## src/rtl/fb_pkg.sv

```systemverilog
// Shared types and screen geometry for the framebuffer write scheduler.
//   SCREEN_W / SCREEN_H : visible raster size (legal x 0..SCREEN_W-1, y 0..SCREEN_H-1)
//   CW                  : coordinate width, matches the VGA_framebuffer x/y ports
//   coord_t, pixel_t    : one coordinate / one pixel write (x, y, colour)
//   sched_state_t       : scheduler state (sweep clearing vs. serving requesters)
package fb_pkg;

    localparam int unsigned SCREEN_W = 640;
    localparam int unsigned SCREEN_H = 480;
    localparam int unsigned CW       = 11;

    typedef logic [CW-1:0] coord_t;

    typedef struct packed {
        coord_t x;
        coord_t y;
        logic   color;
    } pixel_t;

    typedef enum logic {S_CLEAR, S_SERVE} sched_state_t;

endpackage

```

## src/rtl/fb_write_scheduler_if.sv

```systemverilog
// Requester-side pixel bus of the framebuffer write scheduler.
//   req[1:0]   requester i has a pixel pending (held until granted)
//   x[1:0]     requester pixel x
//   y[1:0]     requester pixel y
//   color[1:0] requester pixel colour (1 = white)
//   gnt[1:0]   one-hot, combinational; pixel i is consumed this cycle
// Modports: master = the animators (drive requests), slave = the scheduler.
interface fb_write_scheduler_if;
    import fb_pkg::*;

    logic   [1:0] req;
    coord_t [1:0] x;
    coord_t [1:0] y;
    logic   [1:0] color;
    logic   [1:0] gnt;

    modport master (output req, output x, output y, output color, input gnt);
    modport slave  (input req, input x, input y, input color, output gnt);

endinterface

```

## src/rtl/fb_clear_sweeper.sv

```systemverilog
// Raster x/y counter for the screen-clear sweep (x fastest, then y).
//   clk     : system clock
//   restart : present (0,0) this cycle and reload the sweep from there
//   advance : the presented coordinate is consumed; step to the next one
//   x, y    : coordinate to write this cycle
//   last    : x, y is the final pixel (SCREEN_W-1, SCREEN_H-1)
// The counter has no reset of its own; holding restart high does the job.
module fb_clear_sweeper import fb_pkg::*; #(
    parameter int unsigned ScreenW = fb_pkg::SCREEN_W,
    parameter int unsigned ScreenH = fb_pkg::SCREEN_H
) (
    input  logic   clk,
    input  logic   restart,
    input  logic   advance,
    output coord_t x,
    output coord_t y,
    output logic   last
);

    localparam coord_t MaxX = coord_t'(ScreenW - 1);
    localparam coord_t MaxY = coord_t'(ScreenH - 1);

    coord_t x_q, x_d;
    coord_t y_q, y_d;

    // A restart takes effect combinationally so the restarted sweep's first
    // pixel can be issued in the same cycle the restart is seen.
    assign x    = restart ? '0 : x_q;
    assign y    = restart ? '0 : y_q;
    assign last = (x == MaxX) && (y == MaxY);

    always_comb begin
        x_d = x_q;
        y_d = y_q;
        if (advance) begin
            if (x == MaxX) begin
                x_d = '0;
                y_d = (y == MaxY) ? '0 : y + 1'b1;
            end else begin
                x_d = x + 1'b1;
                y_d = y;
            end
        end else if (restart) begin
            x_d = '0;
            y_d = '0;
        end
    end

    always_ff @(posedge clk) begin
        x_q <= x_d;
        y_q <= y_d;
    end

endmodule

```

## src/rtl/fb_write_scheduler.sv

```systemverilog
// Owner of the VGA framebuffer's single write port. Runs a full-screen clear
// sweep after reset and on clear_req, otherwise arbitrates two pixel
// requesters one pixel per cycle and bounds-checks every write address.
//   CLOCK_50   : system clock
//   reset      : synchronous, active-high
//   clear_req  : level; start/restart a full-screen clear
//   req_bus    : requester bus (req/x/y/color in, gnt out), slave side
//   fb_x/fb_y  : framebuffer write address (registered)
//   fb_color   : framebuffer write colour (registered)
//   fb_write   : framebuffer write enable (registered)
//   clear_busy : sweep pixel on fb_* this cycle
//   oob_err    : sticky; an out-of-range request was dropped
// Build option: define FB_SCHED_ROUND_ROBIN_EN for round-robin tie-breaking;
// otherwise requester 0 has fixed priority.
module fb_write_scheduler import fb_pkg::*; #(
    parameter int unsigned ScreenW = fb_pkg::SCREEN_W,
    parameter int unsigned ScreenH = fb_pkg::SCREEN_H
) (
    input  logic                       CLOCK_50,
    input  logic                       reset,
    input  logic                       clear_req,
    fb_write_scheduler_if.slave        req_bus,
    output coord_t                     fb_x,
    output coord_t                     fb_y,
    output logic                       fb_color,
    output logic                       fb_write,
    output logic                       clear_busy,
    output logic                       oob_err
);

    localparam coord_t MaxX = coord_t'(ScreenW - 1);
    localparam coord_t MaxY = coord_t'(ScreenH - 1);

    sched_state_t state_q, state_d;
    pixel_t       fb_q, fb_d;
    logic         fb_write_q, fb_write_d;
    logic         busy_q, busy_d;
    logic         oob_q, oob_d;

    coord_t       sweep_x, sweep_y;
    logic         sweep_last, sweep_adv, sweep_restart;

    logic         any_req;
    logic         winner;
    logic [1:0]   gnt;
    pixel_t       sel;
    logic         sel_ok;

    // ---------------------------------------------------------------- sweep
    assign sweep_restart = reset | clear_req;
    // Gated by reset so the counter sits at (0,0) when reset releases.
    assign sweep_adv     = (state_q == S_CLEAR) && !reset;

    fb_clear_sweeper #(
        .ScreenW (ScreenW),
        .ScreenH (ScreenH)
    ) u_sweeper (
        .clk     (CLOCK_50),
        .restart (sweep_restart),
        .advance (sweep_adv),
        .x       (sweep_x),
        .y       (sweep_y),
        .last    (sweep_last)
    );

    // ---------------------------------------------------------- arbitration
    assign any_req = |req_bus.req;

`ifdef FB_SCHED_ROUND_ROBIN_EN
    logic last_q, last_d;

    // On a tie the requester not granted most recently wins.
    assign winner = (&req_bus.req) ? ~last_q : ~req_bus.req[0];
    assign last_d = (|gnt) ? winner : last_q;

    always_ff @(posedge CLOCK_50) begin
        if (reset) begin
            last_q <= 1'b1;
        end else begin
            last_q <= last_d;
        end
    end
`else
    assign winner = ~req_bus.req[0];
`endif

    assign sel = '{x: req_bus.x[winner], y: req_bus.y[winner], color: req_bus.color[winner]};
    assign sel_ok = (sel.x <= MaxX) && (sel.y <= MaxY);

    // ----------------------------------------------------------- next state
    always_comb begin
        state_d    = state_q;
        fb_d       = fb_q;
        fb_write_d = 1'b0;
        busy_d     = 1'b0;
        oob_d      = oob_q;
        gnt        = 2'b00;

        unique case (state_q)
            S_CLEAR: begin
                fb_d       = '{x: sweep_x, y: sweep_y, color: 1'b0};
                fb_write_d = 1'b1;
                busy_d     = 1'b1;
                if (sweep_last && !clear_req) begin
                    state_d = S_SERVE;
                end
            end
            S_SERVE: begin
                // clear_req beats any pending request; nothing is granted.
                if (clear_req) begin
                    state_d = S_CLEAR;
                end else if (any_req && !reset) begin
                    gnt[winner] = 1'b1;
                    if (sel_ok) begin
                        fb_d       = sel;
                        fb_write_d = 1'b1;
                    end else begin
                        oob_d = 1'b1;
                    end
                end
            end
            default: state_d = S_CLEAR;
        endcase
    end

    always_ff @(posedge CLOCK_50) begin
        if (reset) begin
            state_q    <= S_CLEAR;
            fb_q       <= '0;
            fb_write_q <= 1'b0;
            busy_q     <= 1'b0;
            oob_q      <= 1'b0;
        end else begin
            state_q    <= state_d;
            fb_q       <= fb_d;
            fb_write_q <= fb_write_d;
            busy_q     <= busy_d;
            oob_q      <= oob_d;
        end
    end

    assign req_bus.gnt = gnt;
    assign fb_x        = fb_q.x;
    assign fb_y        = fb_q.y;
    assign fb_color    = fb_q.color;
    assign fb_write    = fb_write_q;
    assign clear_busy  = busy_q;
    assign oob_err     = oob_q;

endmodule

```

## src/flat_wrapper.sv

```systemverilog
// flat-port wrapper written by rule: the top's interface ports become plain ports
module fb_write_scheduler_flat import fb_pkg::*;
#(
    parameter int unsigned ScreenW = fb_pkg::SCREEN_W,
    parameter int unsigned ScreenH = fb_pkg::SCREEN_H
)
  (CLOCK_50, reset, clear_req, fb_x, fb_y, fb_color, fb_write, clear_busy, oob_err, req_bus_req, req_bus_x, req_bus_y, req_bus_color, req_bus_gnt);
  fb_write_scheduler_if req_bus_i ();
  input  logic CLOCK_50;
  input  logic reset;
  input  logic clear_req;
  output coord_t fb_x;
  output coord_t fb_y;
  output logic fb_color;
  output logic fb_write;
  output logic clear_busy;
  output logic oob_err;
  input wire logic [$bits(req_bus_i.req)-1:0] req_bus_req;
  input wire logic [$bits(req_bus_i.x)-1:0] req_bus_x;
  input wire logic [$bits(req_bus_i.y)-1:0] req_bus_y;
  input wire logic [$bits(req_bus_i.color)-1:0] req_bus_color;
  output wire logic [$bits(req_bus_i.gnt)-1:0] req_bus_gnt;
  assign req_bus_i.req = req_bus_req;
  assign req_bus_i.x = req_bus_x;
  assign req_bus_i.y = req_bus_y;
  assign req_bus_i.color = req_bus_color;
  assign req_bus_gnt = req_bus_i.gnt;
  fb_write_scheduler #(.ScreenW(ScreenW), .ScreenH(ScreenH)) u_core (.CLOCK_50(CLOCK_50), .reset(reset), .clear_req(clear_req), .req_bus(req_bus_i), .fb_x(fb_x), .fb_y(fb_y), .fb_color(fb_color), .fb_write(fb_write), .clear_busy(clear_busy), .oob_err(oob_err));
endmodule
```

## config.mk

```make
export PLATFORM = asap7
export DESIGN_NAME = fb_write_scheduler_flat
export DESIGN_NICKNAME = d
export VERILOG_FILES = /design/src/rtl/fb_pkg.sv /design/src/rtl/fb_write_scheduler_if.sv /design/src/rtl/fb_clear_sweeper.sv /design/src/rtl/fb_write_scheduler.sv /design/src/flat_wrapper.sv
export SDC_FILE = /design/constraint.sdc
export NUM_CORES = 1
export LEC_CHECK = 0
export BUFFER_PORTS_ARGS = -buffer_cell BUFx3_ASAP7_75t_R
export CAP_MARGIN = 40
export CORE_ASPECT_RATIO = 1.25
export CORE_MARGIN = 2
export CORE_UTILIZATION = 49
export CORNER = WC
export DETAILED_ROUTE_END_ITERATION = 7
export HOLD_SLACK_MARGIN = 6.0
export PLACE_DENSITY = 0.85
export SYNTH_ARGS = -nofsm -noshare
export SYNTH_HDL_FRONTEND = slang
export SYNTH_SLANG_ARGS = --single-unit
```

## constraint.sdc

```tcl
# times in ps, capacitances in fF
create_clock -name CLOCK_50 -period 427 [get_ports CLOCK_50]
set_clock_uncertainty 10 [all_clocks]
set_input_delay 42.7 -clock CLOCK_50 [delete_from_list [all_inputs] [get_ports CLOCK_50]]
set_output_delay 42.7 -clock CLOCK_50 [all_outputs]
set_load 1 [all_outputs]
```

== Yosys cells after proc, flatten, opt, wreduce, memory -nomap -nowiden ==
Index checks and enable logic that the tools add are counted.
Operators by class
  order comparisons: 4
  shift operators: 0
  add/sub/neg operators: 2
  multipliers: 0
  multiplexer cells: 30
  div/mod/pow operators: 0
  eq/ne operators: 5
  reduce and logical (&&, ||, !) cells: 11
  bitwise operators: 5
Operators by type and width (count)
  $mux W11: 11
  $mux W23: 3
  $pmux W23 S2: 1
  $add A11 B1 Y11 const B: 2
  $eq A11 B10 Y1 const B: 1
  $eq A11 B9 Y1 const B: 1
  $le A11 B10 Y1 const B: 1
  $le A11 B9 Y1 const B: 1
  $mux W1: 9
  $logic_and A1 B1 Y1: 6
  $mux W2: 3
  $ne A2 B2 Y1 const B: 3
  $not A1 Y1: 4
  $pmux W1 S2: 2
  $reduce_and A4 Y1: 1
  $reduce_and A3 Y1: 1
  $logic_not A1 Y1: 2
  $lt A1 B2 Y1 const B: 1
  $reduce_or A2 Y1: 1
  $demux W1 S1: 1
  $ge A1 B1 Y1 const B: 1
  $or A1 B1 Y1: 1
Storage, ports and cells
  memories: 0
  register bits: 49
  bits in latches: 0
  RAM bits: 0
  ROM bits: 0

== Depth between registers and ports, before layout ==
Gate-level depths: netlist (run 1).
  depth in word-level cells: 9
  mapped depth: 8
  depth with buffers taken out: 5

== Modules after synthesis ==
Synthesis (run 1) repeated with hierarchy kept, for this count alone.
Second synthesis, totals
  cells, all modules: 376
  area, all modules: 45.154 µm²
By module, submodules not included
  fb_write_scheduler: seq. area each 7.873 µm², area each 25.063 µm², instances 1, cells an instance 220
  fb_clear_sweeper: seq. area each 6.415 µm², area each 20.091 µm², instances 1, cells an instance 156

== Worst setup path after synthesis (run 1) ==
Ideal clock, no wire load.
  kind: reg2reg
  start: reg u_core.u_sweeper.x_q[0]
  end: reg u_core.u_sweeper.y_q[4]
  buffers on the path: 2
  cell stages (with the launch flop): 8
  library setup time: 29.9 ps
  arrival: 427.5 ps
  period minus slack after synthesis: 467.3 ps
  setup slack: -40.3 ps
  required time: 387.1 ps
  cells stage by stage: DFFHQNx1 BUFx6f OR5x1 OR3x1 OR3x1 BUFx6f OR4x1 OAI21x1
Between the ends
  longest elaborated chain between the ends: 4
Ends and longest elaborated chain
  start: declaration: RTL line fb_clear_sweeper.sv:23  | coord_t x_q, x_d;
  start signal: assignment: RTL line fb_clear_sweeper.sv:50  | x_q <= x_d;
  $mux W11: RTL line fb_clear_sweeper.sv:28  | assign x = restart ? '0 : x_q;
  $eq A11 B10 Y1: RTL line fb_clear_sweeper.sv:36  | if (x == MaxX) begin
  $mux W11: RTL line fb_clear_sweeper.sv:36
  $mux W11: RTL line fb_clear_sweeper.sv:35  | if (advance) begin
  net u_core.u_sweeper.y_d[4]: RTL line fb_clear_sweeper.sv:24  | coord_t y_q, y_d;
  end signal: assignment: RTL line fb_clear_sweeper.sv:51  | y_q <= y_d;
  end: declaration: RTL line fb_clear_sweeper.sv:24
The timed path passes the listed nets, and every way through them passes these cells.
A chain may end at the register's enable or synchronous reset.

== Worst setup path after layout (run 1) ==
  start: reg u_core.u_sweeper.x_q[1]
  end: reg u_core.u_sweeper.y_q[7]
Same word-level chain as after synthesis.

==> metrics.log, run 1 <==
INFO  metric status = finished with violations
INFO  metric failing_checks = setup timing
INFO  metric synth.cell_area = 42.2 um^2
INFO  metric cp_max_fo = 5
INFO  metric clk_root_buffer_cell = BUFx2
INFO  metric crit_arrival = 516 ps
INFO  metric grt_overflow = 0
INFO  metric clkLatencyLatePin = 85 ps
INFO  metric drt-pass1-iter-count = 4
INFO  metric layout_stage_area_growth_over_the_synthesis_result = 25.0%
INFO  metric num-nets-final = 503
INFO  metric top_reg_cell_synth = DFFHQNx1
INFO  metric detailroute.via_count = 3381
INFO  metric cpPeakStageDelay = 94 ps
INFO  metric floorplan.die_area = 177 um^2
INFO  metric post_drt_wl_per_cell = 1.88 um
INFO  metric postRouteAntennaNets = 0
INFO  metric critPathRequiredTime = 505 ps
INFO  metric cellLeakagePower = 755 nW
INFO  metric drc = 0
INFO  metric drtIter0Drc = 127
INFO  metric worstPathBufferInverterCount = 1
INFO  metric routed_wl = 990 um
INFO  metric timing.setup.tns = -56.8 ps
INFO  metric clk_pin_slew = 64 ps
INFO  metric final_cell_mix = BUFx3, DFFHQNx1, INVx1, BUFx2, AND2x2
INFO  metric post_synth_inst_count = 356
INFO  metric h-tree-depth = 2
INFO  metric dp_hpwl = 831 um
INFO  metric length_of_routed_m3_wiring = 464 um
INFO  metric cts.sink_count = 49
INFO  metric final-max-slew-violation-count = 0
INFO  metric timing.final.crit_period = 438 ps
INFO  metric row_count = 37
INFO  metric rsz0062_at_grt = yes
INFO  metric vias_per_cell = 6.42
INFO  metric critPathTopFamily = simple AND/OR/NAND/NOR gates
INFO  metric report.final.setup_viol = 10
INFO  metric max-cap-violations = 0
INFO  metric worst-slew-pin-transition = 138 ps
INFO  metric drive_gt1_share = 48.3%
INFO  metric grt_max_degree = 21
INFO  metric number_of_global_route_vias_before_repair = 3160
INFO  metric num_antenna_cells = 0
INFO  metric synth.yosys.warnings = 1
INFO  metric hp-class = input port to flip-flop
INFO  metric cts_max_path_bufs = 2
INFO  metric mappedNetlistNets = 407
INFO  metric fp.dieH = 14.4 um
INFO  metric synth_largest_type_area_fraction = 33.9%
INFO  metric cts_made_buffers = 5
INFO  metric initial_core_util = 51.4%
INFO  metric vdd_ir_drop_max = 1.26 mV
INFO  metric timing.fmax = 2280 MHz
INFO  metric pwr_density_cell = 3430 mW/mm^2
INFO  metric grt_pass1_wl = 1550 um
INFO  metric dpl.cell_count = 512
INFO  metric groute.usage.overall = 6.67%
INFO  metric gp_congestion = 0.567
INFO  metric worst_path_max_delay_cell = DFFHQNx1
INFO  metric synth.largest_area_cell = DFFHQNx1
INFO  metric boundaryPins = 79
INFO  metric postSynth.asyncResetShare = 0%
INFO  metric cts_tree = done
INFO  metric synth.ff_latch_count = 49
INFO  metric wl_m4 = 139 um
INFO  metric worstPathCellList = OR5x1 -> OR3x1 -> OR3x1 -> BUFx3 -> OA211x2 -> AO21x2
INFO  metric post-route-worst-setup-slack = -11.0 ps
INFO  metric synth.lib_cells_used.distinct = 30
INFO  metric setup_cp_type = flip-flop to flip-flop
INFO  metric synth.yosys.seq_area_share = 33.9%
INFO  metric floorplan.core_area = 82.0 um^2
INFO  metric max_slew_margin = 57.0%
INFO  metric sort_of_element_at_the_end_of_the_critical_path = flip-flop
INFO  metric m2_length = 335 um
INFO  metric die_w = 12.3 um
INFO  metric period_share = 103%
INFO  metric layout.cells.most_common = BUFx3
INFO  metric layout.cells.non_filler = 527
INFO  metric synth.area.top_cells = DFFHQNx1, AND2x2, AO21x1
INFO  metric hold_vio_cnt_final = 0
INFO  metric worstSetupStartpointType = flip-flop
INFO  metric crit_top_cell = OR3x1
INFO  metric port-buffer-count = 78
INFO  metric syn_area_per_cell = 0.118 um^2
per-layer routing:
metal / share of wire (%) / global-route usage [%] / vias up
M7: 0 / 0 / -
M6: 0 / 0 / 0
M5: 5.1 / 2.69 / 2
M4: 14 / 3.65 / 39
M3: 47 / 12.8 / 221
M2: 34 / 13.6 / 1742
M1: - / - / 1377
cells in the mapped netlist (8+ instances only):
cell type / count
NOR2x1: 13
INVx1: 48
OAI21x1: 8
NAND2x1: 20
DFFHQNx1: 49
XNOR2x2: 11
OR2x2: 25
AND2x2: 32
BUFx2: 30
OR4x1: 10
AO32x1: 18
OR3x1: 19
AO21x1: 25
report_power, final:
part | leakage (nW) | internal, W | switching (W)
sequential | 125 | 0.000107 | 0.000000263
combinational | 623 | 0.0000154 | 0.0000109
clock | 7.54 | 0.0000147 | 0.0000320
total | 755 | 0.000137 | 0.0000432
cell families (layout without fill, tap and decap cells):
family	Yosys count	in the layout	synth area share, %
and+or+nand+nor	138	138	30.0
buffers and inverters	84	181	11.7
AOI/OAI and AO/OA	73	73	19.9
DFF	49	49	33.9
xor gates and xnor gates	12	12	4.57
worst register-to-register path, stage by stage, from the launching register on:
cell and delay [ps]:
DFFHQNx1 94, OR5x1 80, OR3x1 65, OR3x1 69, BUFx3 38, OA211x2 47
AO21x2 39
metrics by stage:
stage	setup WS (ps)	cell area [um^2]	hold WS [ps]	total power, W	utilization (%)
finish	-11.0	52.7	11.7	0.000181	64.2
global route	-19.4	52.7	7.40	0.000185	64.2
CTS	-7.51	52.5	9.25	0.000181	64.1
detailed placement	-0.487	51.5	74.6	0.000138	62.8
global placement	6.12	51.5	73.1	0.000138	62.8
floorplan	-22.4	42.2	60.0	0.000126	-
registers in the layout (all words and copies together), names as in the netlist:
signal,count
u_core.state_q,1
u_core.clear_busy,1
u_core.fb_x,11
u_core.fb_color,1
u_core.u_sweeper.x_q,11
u_core.fb_write,1
u_core.oob_err,1
u_core.u_sweeper.y_q,11
u_core.fb_y,11
cell type report:
type                    count  area (um^2)
well taps                  74         2.16
clock buffers               8        0.583
fillers                   423         29.3
repair buffers            125         10.6
inverters                  48         2.10
multi-input cells         223         22.9
flip-flops and latches     49         14.3
worst paths after layout:
check | cells past startpoint | slack [ps] | to | start
max | 6 | -11 | u_core.u_sweeper.y_q[7] | u_core.u_sweeper.x_q[1]
min | 4 | 12 | u_core.u_sweeper.x_q[0] | clear_req
max reg2reg | 6 | -11 | u_core.u_sweeper.y_q[7] | u_core.u_sweeper.x_q[1]
min reg2reg | 1 | 73 | u_core.fb_x[6] | u_core.fb_x[6]
what timing repair did:
item	CTS	global route
hold buffers	3	1
setup buffers	2	1
resized for setup	1	0
cloned	0	0
endpoints found under the hold margin	5	1
pin swaps	3	6
endpoints found under the setup margin	6	11
Note: power is estimated with default switching activity, not from simulation.
==> run 2: changes to the inputs <==
--- a/config.mk
+++ b/config.mk
@@ -5,15 +5,16 @@
 export SDC_FILE = /design/constraint.sdc
 export NUM_CORES = 1
 export LEC_CHECK = 0
+export ABC_AREA = 1
 export BUFFER_PORTS_ARGS = -buffer_cell BUFx3_ASAP7_75t_R
 export CAP_MARGIN = 40
 export CORE_ASPECT_RATIO = 1.25
 export CORE_MARGIN = 2
-export CORE_UTILIZATION = 49
+export CORE_UTILIZATION = 60
 export CORNER = WC
 export DETAILED_ROUTE_END_ITERATION = 7
 export HOLD_SLACK_MARGIN = 6.0
-export PLACE_DENSITY = 0.85
+export PLACE_DENSITY = 0.94
 export SYNTH_ARGS = -nofsm -noshare
 export SYNTH_HDL_FRONTEND = slang
 export SYNTH_SLANG_ARGS = --single-unit
==> constraint.sdc (replaced) <==
# times in ps, capacitances in fF
create_clock -name CLOCK_50 -period 520 [get_ports CLOCK_50]
set_clock_uncertainty 10 [all_clocks]
set_input_delay 52 -clock CLOCK_50 [delete_from_list [all_inputs] [get_ports CLOCK_50]]
set_output_delay 52 -clock CLOCK_50 [all_outputs]
set_load 1 [all_outputs]
==> metrics.log, run 2 <==
INFO  metric status = finished, final reports clean
INFO  metric seqPwrFrac = 55.5%
INFO  metric worstPathCellList = INVx2 -> BUFx3 -> AND3x1 -> BUFx3
INFO  metric max_slew_margin = 30.2%
INFO  metric row_count = 36
INFO  metric report.final.setup_viol = 0
INFO  metric cell_internal_pwr = 0.000120 W
INFO  metric number_of_global_route_vias_before_repair = 3514
INFO  metric mappedNetlistNets = 470
INFO  metric port-buffer-count = 78
INFO  metric placement.setup.worst_slack = 22.1 ps
INFO  metric ff2ff_path_depth = 9
INFO  metric timing.final.crit_period = 436 ps
INFO  metric drive_gt1_share = 37.7%
INFO  metric final_cell_mix = BUFx3, INVx1, NAND2x1, DFFHQNx1, AOI21x1
INFO  metric wl_m4 = 97 um
INFO  metric clkLatencyLatePin = 84 ps
INFO  metric r2r_start = u_core.u_sweeper.x_q[8]
INFO  metric post_drt_wl_per_cell = 1.84 um
INFO  metric layout_stage_area_growth_over_the_synthesis_result = 18.3%
INFO  metric worst_path_max_delay_cell = DFFHQNx1
INFO  metric ctsResizeCount = 0
INFO  metric layout.cells.most_common = BUFx3
INFO  metric clk_pin_slew = 67 ps
INFO  metric p_sw = 0.0000383 W
INFO  metric boundaryPins = 79
INFO  metric cellLeakagePower = 791 nW
INFO  metric clk_root_buffer_cell = BUFx2
INFO  metric launch_instance_of_the_worst_min_delay_path = req_bus_x[17]
INFO  metric top_reg_cell_synth = DFFHQNx1
INFO  metric floorplan.core_area = 77.7 um^2
INFO  metric synth.yosys.seq_area_share = 29.1%
INFO  metric sort_of_element_at_the_end_of_the_critical_path = primary output
INFO  metric cpPeakStageDelay = 99 ps
INFO  metric fp.dieH = 14.1 um
INFO  metric cts.sink_count = 49
INFO  metric synth.yosys.warnings = 1
INFO  metric synth.largest_area_cell = DFFHQNx1
INFO  metric clockPowerShare = 30.7%
INFO  metric period_share = 83.8%
INFO  metric grt_overflow = 0
INFO  metric startpoint = u_core.state_q
INFO  metric num_antenna_cells = 0
INFO  metric synth.area.top_cells = DFFHQNx1, AOI21x1, NAND2x1
INFO  metric critPathRequiredTime = 458 ps
INFO  metric grt_max_degree = 35
INFO  metric hold_slack = 12.3 ps
INFO  metric floorplan.die_area = 170 um^2
INFO  metric switching_share = 24.1%
INFO  metric die_w = 12.1 um
INFO  metric setup_cp_type = flip-flop to primary output
INFO  metric gp_congestion = 0.612
INFO  metric hold_vio_cnt_final = 0
INFO  metric h-tree-depth = 2
INFO  metric drc = 0
INFO  metric netlist_top_cells_count = INVx1, NAND2x1, DFFHQNx1
INFO  metric vdd_ir_drop_max = 1.33 mV
INFO  metric vias_per_cell = 6.40
INFO  metric length_of_routed_m3_wiring = 523 um
INFO  metric routed_wl = 1040 um
INFO  metric detailroute.via_count = 3638
INFO  metric grt_pass1_wl = 1650 um
INFO  metric hp-class = input port to flip-flop
INFO  metric num-nets-final = 546
INFO  metric drt-pass1-iter-count = 4
INFO  metric timing.fmax = 2290 MHz
INFO  metric m2_length = 333 um
INFO  metric synth.ff_latch_count = 49
INFO  metric combPwrFrac = 13.8%
INFO  metric crit_top_cell = BUFx3
INFO  metric syn_area_per_cell = 0.117 um^2
INFO  metric worstSetupStartpointType = flip-flop
INFO  metric rsz0062_at_grt = no
INFO  metric cp_max_fo = 31
INFO  metric synth.lib_cells_used.distinct = 28
INFO  metric most_used_standard_cell_by_instance_count_after_synthesis = INVx1
INFO  metric postRouteAntennaNets = 0
INFO  metric dp_hpwl = 870 um
INFO  metric cts_tree = done
INFO  metric post-route-worst-setup-slack = 84.0 ps
INFO  metric max-cap-violations = 0
INFO  metric pwr_density_cell = 2740 mW/mm^2
INFO  metric worst-slew-pin-transition = 223 ps
INFO  metric synth_largest_type_area_fraction = 29.1%
INFO  metric synth.cell_area = 49.0 um^2
INFO  metric timing.hold.worst_path_depth = 4
INFO  metric postSynth.asyncResetShare = 0%
INFO  metric cts_max_path_bufs = 2
INFO  metric drtIter0Drc = 76
INFO  metric crit_arrival = 374 ps
INFO  metric final-max-slew-violation-count = 0
INFO  metric initial_core_util = 63.1%
INFO  metric timing.setup.tns = 0 ps
INFO  metric post_synth_inst_count = 419
INFO  metric cts_made_buffers = 5
INFO  metric groute.usage.overall = 7.34%
run 2: critical path, delay by kind of cell, from the launching register on:
| family | cells | cell delay [ps] |
|---|---|---|
| flip-flops | 1 | 99 |
| AND/OR/NAND/NOR | 1 | 56 |
| buffers and inverters | 3 | 130 |
run 2: cell families after synthesis:
family,share of synthesized area [%]
DFF,29.1
and+or+nand+nor,35.1
buffers and inverters,9.93
AOI/OAI and AO/OA,21.9
xor gates and xnor gates,3.93
run 2: what timing repair did:
action                    4_1_cts  5_1_grt
hold buffers                    0        2
hold endpoints to repair        0        2
setup buffers                   0        0
run 2: final cells by class:
cell class,count,area [um^2]
Sequential cell,49,14.3
Clock buffer,8,0.846
Fill cell,382,19.7
Multi-Input combinational cell,278,29.9
Timing Repair Buffer,88,7.68
Tap cell,72,2.10
Inverter,73,3.24
run 2: metal layers:
metal	up-vias	part of all wire (%)	GRT usage (%)
M5	0	8.5	3.89
M1	1456	-	-
M4	71	9.3	2.03
M6	0	0	0
M7	-	0	0
M2	1891	32	14.0
M3	220	50	15.8
run 2: path summary, 6_finish.rpt:
kind	slack (ps)	endpoint
worst max-delay path	84	req_bus_gnt[0]
worst min-delay path	12	u_core.fb_x[6]
worst max register to register	94	u_core.u_sweeper.y_q[10]
worst min register to register	86	u_core.fb_y[9]
run 2: power by group through the flow:
stage | clock, W | sequential (W) | combinational [W]
floorplan | 0 | 0.0000918 | 0.0000134
global placement | 0 | 0.0000918 | 0.0000213
detailed placement | 0 | 0.0000919 | 0.0000216
CTS | 0.0000489 | 0.0000881 | 0.0000217
global route | 0.0000518 | 0.0000883 | 0.0000228
finish | 0.0000487 | 0.0000881 | 0.0000219
run 2: per-stage QoR:
step / total power (W) / utilization, % / std cells / instance area [um^2]
after floorplan: 0.000105 / - / 419 / 49.0
after global placement: 0.000113 / 73.4 / 558 / 57.0
after detailed placement: 0.000113 / 73.4 / 558 / 57.0
after CTS: 0.000159 / 74.5 / 566 / 57.9
after global routing: 0.000163 / 74.7 / 568 / 58.0
final: 0.000159 / 74.7 / 568 / 58.0
==> run 3: changes to the inputs <==
--- a/config.mk
+++ b/config.mk
@@ -5,16 +5,16 @@
 export SDC_FILE = /design/constraint.sdc
 export NUM_CORES = 1
 export LEC_CHECK = 0
-export ABC_AREA = 1
+export ABC_AREA = 0
 export BUFFER_PORTS_ARGS = -buffer_cell BUFx3_ASAP7_75t_R
 export CAP_MARGIN = 40
 export CORE_ASPECT_RATIO = 1.25
 export CORE_MARGIN = 2
-export CORE_UTILIZATION = 60
+export CORE_UTILIZATION = 49
 export CORNER = WC
 export DETAILED_ROUTE_END_ITERATION = 7
 export HOLD_SLACK_MARGIN = 6.0
-export PLACE_DENSITY = 0.94
+export PLACE_DENSITY = 0.85
 export SYNTH_ARGS = -nofsm -noshare
 export SYNTH_HDL_FRONTEND = slang
 export SYNTH_SLANG_ARGS = --single-unit
==> constraint.sdc (replaced) <==
# times in ps, capacitances in fF
create_clock -name CLOCK_50 -period 400 [get_ports CLOCK_50]
set_clock_uncertainty 10 [all_clocks]
set_input_delay 40 -clock CLOCK_50 [delete_from_list [all_inputs] [get_ports CLOCK_50]]
set_output_delay 40 -clock CLOCK_50 [all_outputs]
set_load 1 [all_outputs]
==> metrics.log, run 3 (synthesized netlist as in run 1, its figures left out) <==
INFO  metric groute.usage.overall = 6.97%
INFO  metric grt_max_degree = 25
INFO  metric failing_checks = setup timing
INFO  metric dpl.cell_count = 528
INFO  metric dp_hpwl = 843 um
INFO  metric timing.final.crit_period = 441 ps
INFO  metric fp.dieH = 14.4 um
INFO  metric cts_max_path_bufs = 2
INFO  metric placement_cell_area = 52.7 um^2
INFO  metric post-route-worst-setup-slack = -41.5 ps
INFO  metric rsz0062_at_grt = yes
INFO  metric combPwrFrac = 13.5%
INFO  metric worst_path_max_delay_cell = DFFHQNx1
INFO  metric crit_top_cell = OR5x1
INFO  metric total_power = 0.000216 W
INFO  metric uppermost_layer_routed = M5
INFO  metric grt_overflow = 0
INFO  metric length_of_routed_m3_wiring = 537 um
INFO  metric initial_core_util = 51.4%
INFO  metric critPathRequiredTime = 457 ps
INFO  metric layout.cells.most_common = BUFx3
INFO  metric hold_vio_cnt_final = 0
INFO  metric timing.fmax = 2270 MHz
INFO  metric hp-class = input port to flip-flop
INFO  metric layout.cells.non_filler = 552
INFO  metric layout_stage_area_growth_over_the_synthesis_result = 31.0%
INFO  metric m2_length = 338 um
INFO  metric period_share = 110%
INFO  metric floorplan.die_area = 177 um^2
INFO  metric worst-slew-pin-transition = 109 ps
INFO  metric cell_internal_pwr = 0.000165 W
INFO  metric clk_pin_slew = 73 ps
INFO  metric finish.utilization = 67.4%
INFO  metric clk_root_buffer_cell = BUFx2
INFO  metric cp_max_fo = 3
INFO  metric vdd_ir_drop_max = 1.72 mV
INFO  metric clkLatencyLatePin = 87 ps
INFO  metric final_cell_mix = BUFx3, BUFx2, DFFHQNx1, INVx1, AND2x2
INFO  metric cts_tree = done
INFO  metric gp_congestion = 0.581
INFO  metric crit_arrival = 498 ps
INFO  metric row_count = 37
INFO  metric cts.sink_count = 49
INFO  metric wl_m4 = 121 um
INFO  metric boundaryPins = 79
INFO  metric sort_of_element_at_the_end_of_the_critical_path = flip-flop
INFO  metric die_w = 12.3 um
INFO  metric routed_wl = 1060 um
INFO  metric grt_pass1_wl = 1610 um
INFO  metric cellLeakagePower = 821 nW
INFO  metric max_slew_margin = 66.0%
INFO  metric switching_share = 23.2%
INFO  metric detailroute.via_count = 3597
INFO  metric worstPathBufferInverterCount = 1
INFO  metric final-max-slew-violation-count = 0
INFO  metric worstSetupStartpointType = flip-flop
INFO  metric cts_made_buffers = 5
INFO  metric placement.setup.worst_slack = -31.7 ps
INFO  metric critPathTopFamily = simple AND/OR/NAND/NOR gates
INFO  metric num_antenna_cells = 0
INFO  metric max-cap-violations = 0
INFO  metric drtIter0Drc = 114
INFO  metric drt-pass1-iter-count = 4
INFO  metric status = finished with violations
INFO  metric cpPeakStageDelay = 94 ps
INFO  metric number_of_global_route_vias_before_repair = 3363
INFO  metric h-tree-depth = 2
INFO  metric worstPathCellList = OR5x1 -> OR3x1 -> BUFx3 -> OR5x1 -> XNOR2x2 -> AND2x2
INFO  metric postRouteAntennaNets = 0
INFO  metric floorplan.core_area = 82.0 um^2
INFO  metric p_sw = 0.0000500 W
INFO  metric vias_per_cell = 6.52
INFO  metric report.final.setup_viol = 12
INFO  metric postLayoutCellArea = 55.2 um^2
INFO  metric pwr_density_cell = 3900 mW/mm^2
INFO  metric post_drt_wl_per_cell = 1.92 um
INFO  metric num-nets-final = 528
INFO  metric drive_gt1_share = 51.5%
INFO  metric clockPowerShare = 33.5%
INFO  metric drc = 0
INFO  metric setup_cp_type = flip-flop to flip-flop
INFO  metric port-buffer-count = 78
INFO  metric seqPwrFrac = 53.0%
## run 3: per-layer routing
layer / vias up / GRT usage (%)
M7: - / 0
M6: 0 / 0
M4: 59 / 2.81
M5: 0 / 2.94
M3: 288 / 14.9
M2: 1823 / 13.1
M1: 1427 / -
## run 3: metrics by stage
stage / hold WS [ps] / setup TNS (ps)
final: 13.2 / -306
after global routing: 11.5 / -382
after CTS: 6.10 / -240
after detailed placement: 74.9 / -394
after global placement: 74.4 / -311
after floorplan: 57.3 / -381
## run 3: power by group through the flow
stage	Combinational [W]	Sequential (W)	Clock, W
5_1_grt	0.0000305	0.000114	0.0000746
6_report	0.0000292	0.000114	0.0000721
4_1_cts	0.0000289	0.000114	0.0000716
2_1_floorplan	0.0000150	0.000119	0
3_5_place_dp	0.0000284	0.000119	0
3_3_place_gp	0.0000281	0.000119	0
## run 3: worst paths after layout
check	startpoint	endpoint	slack [ps]	cells past startpoint
worst max-delay path	u_core.u_sweeper.x_q[0]	u_core.u_sweeper.y_q[2]	-41	6
worst min-delay path	reset	u_core.u_sweeper.x_q[0]	13	4
worst max register to register	u_core.u_sweeper.x_q[0]	u_core.u_sweeper.y_q[2]	-41	6
worst min register to register	u_core.fb_x[6]	u_core.fb_x[6]	74	1
## run 3: layout make-up
type / instances / area, um^2
fillers: 418 / 26.8
multi-input cells: 223 / 22.9
flip-flops and latches: 49 / 14.3
repair buffers: 150 / 12.7
well taps: 74 / 2.16
inverters: 48 / 2.11
clock buffers: 7 / 0.919
clock inverters: 1 / 0.0729
## run 3: what timing repair did
item                                   CTS  global route
hold buffers                             4             1
pin swaps                                4             7
endpoints found under the hold margin    5             1
setup buffers                            4             7
setup endpoints to repair               14            18
resized for setup                        7             5
## run 3: tightest hold or removal path: cells and delay by family
kind	cells	cell delay, ps
AOI/OAI and AO/OA	1	19
buffers and inverters	3	84
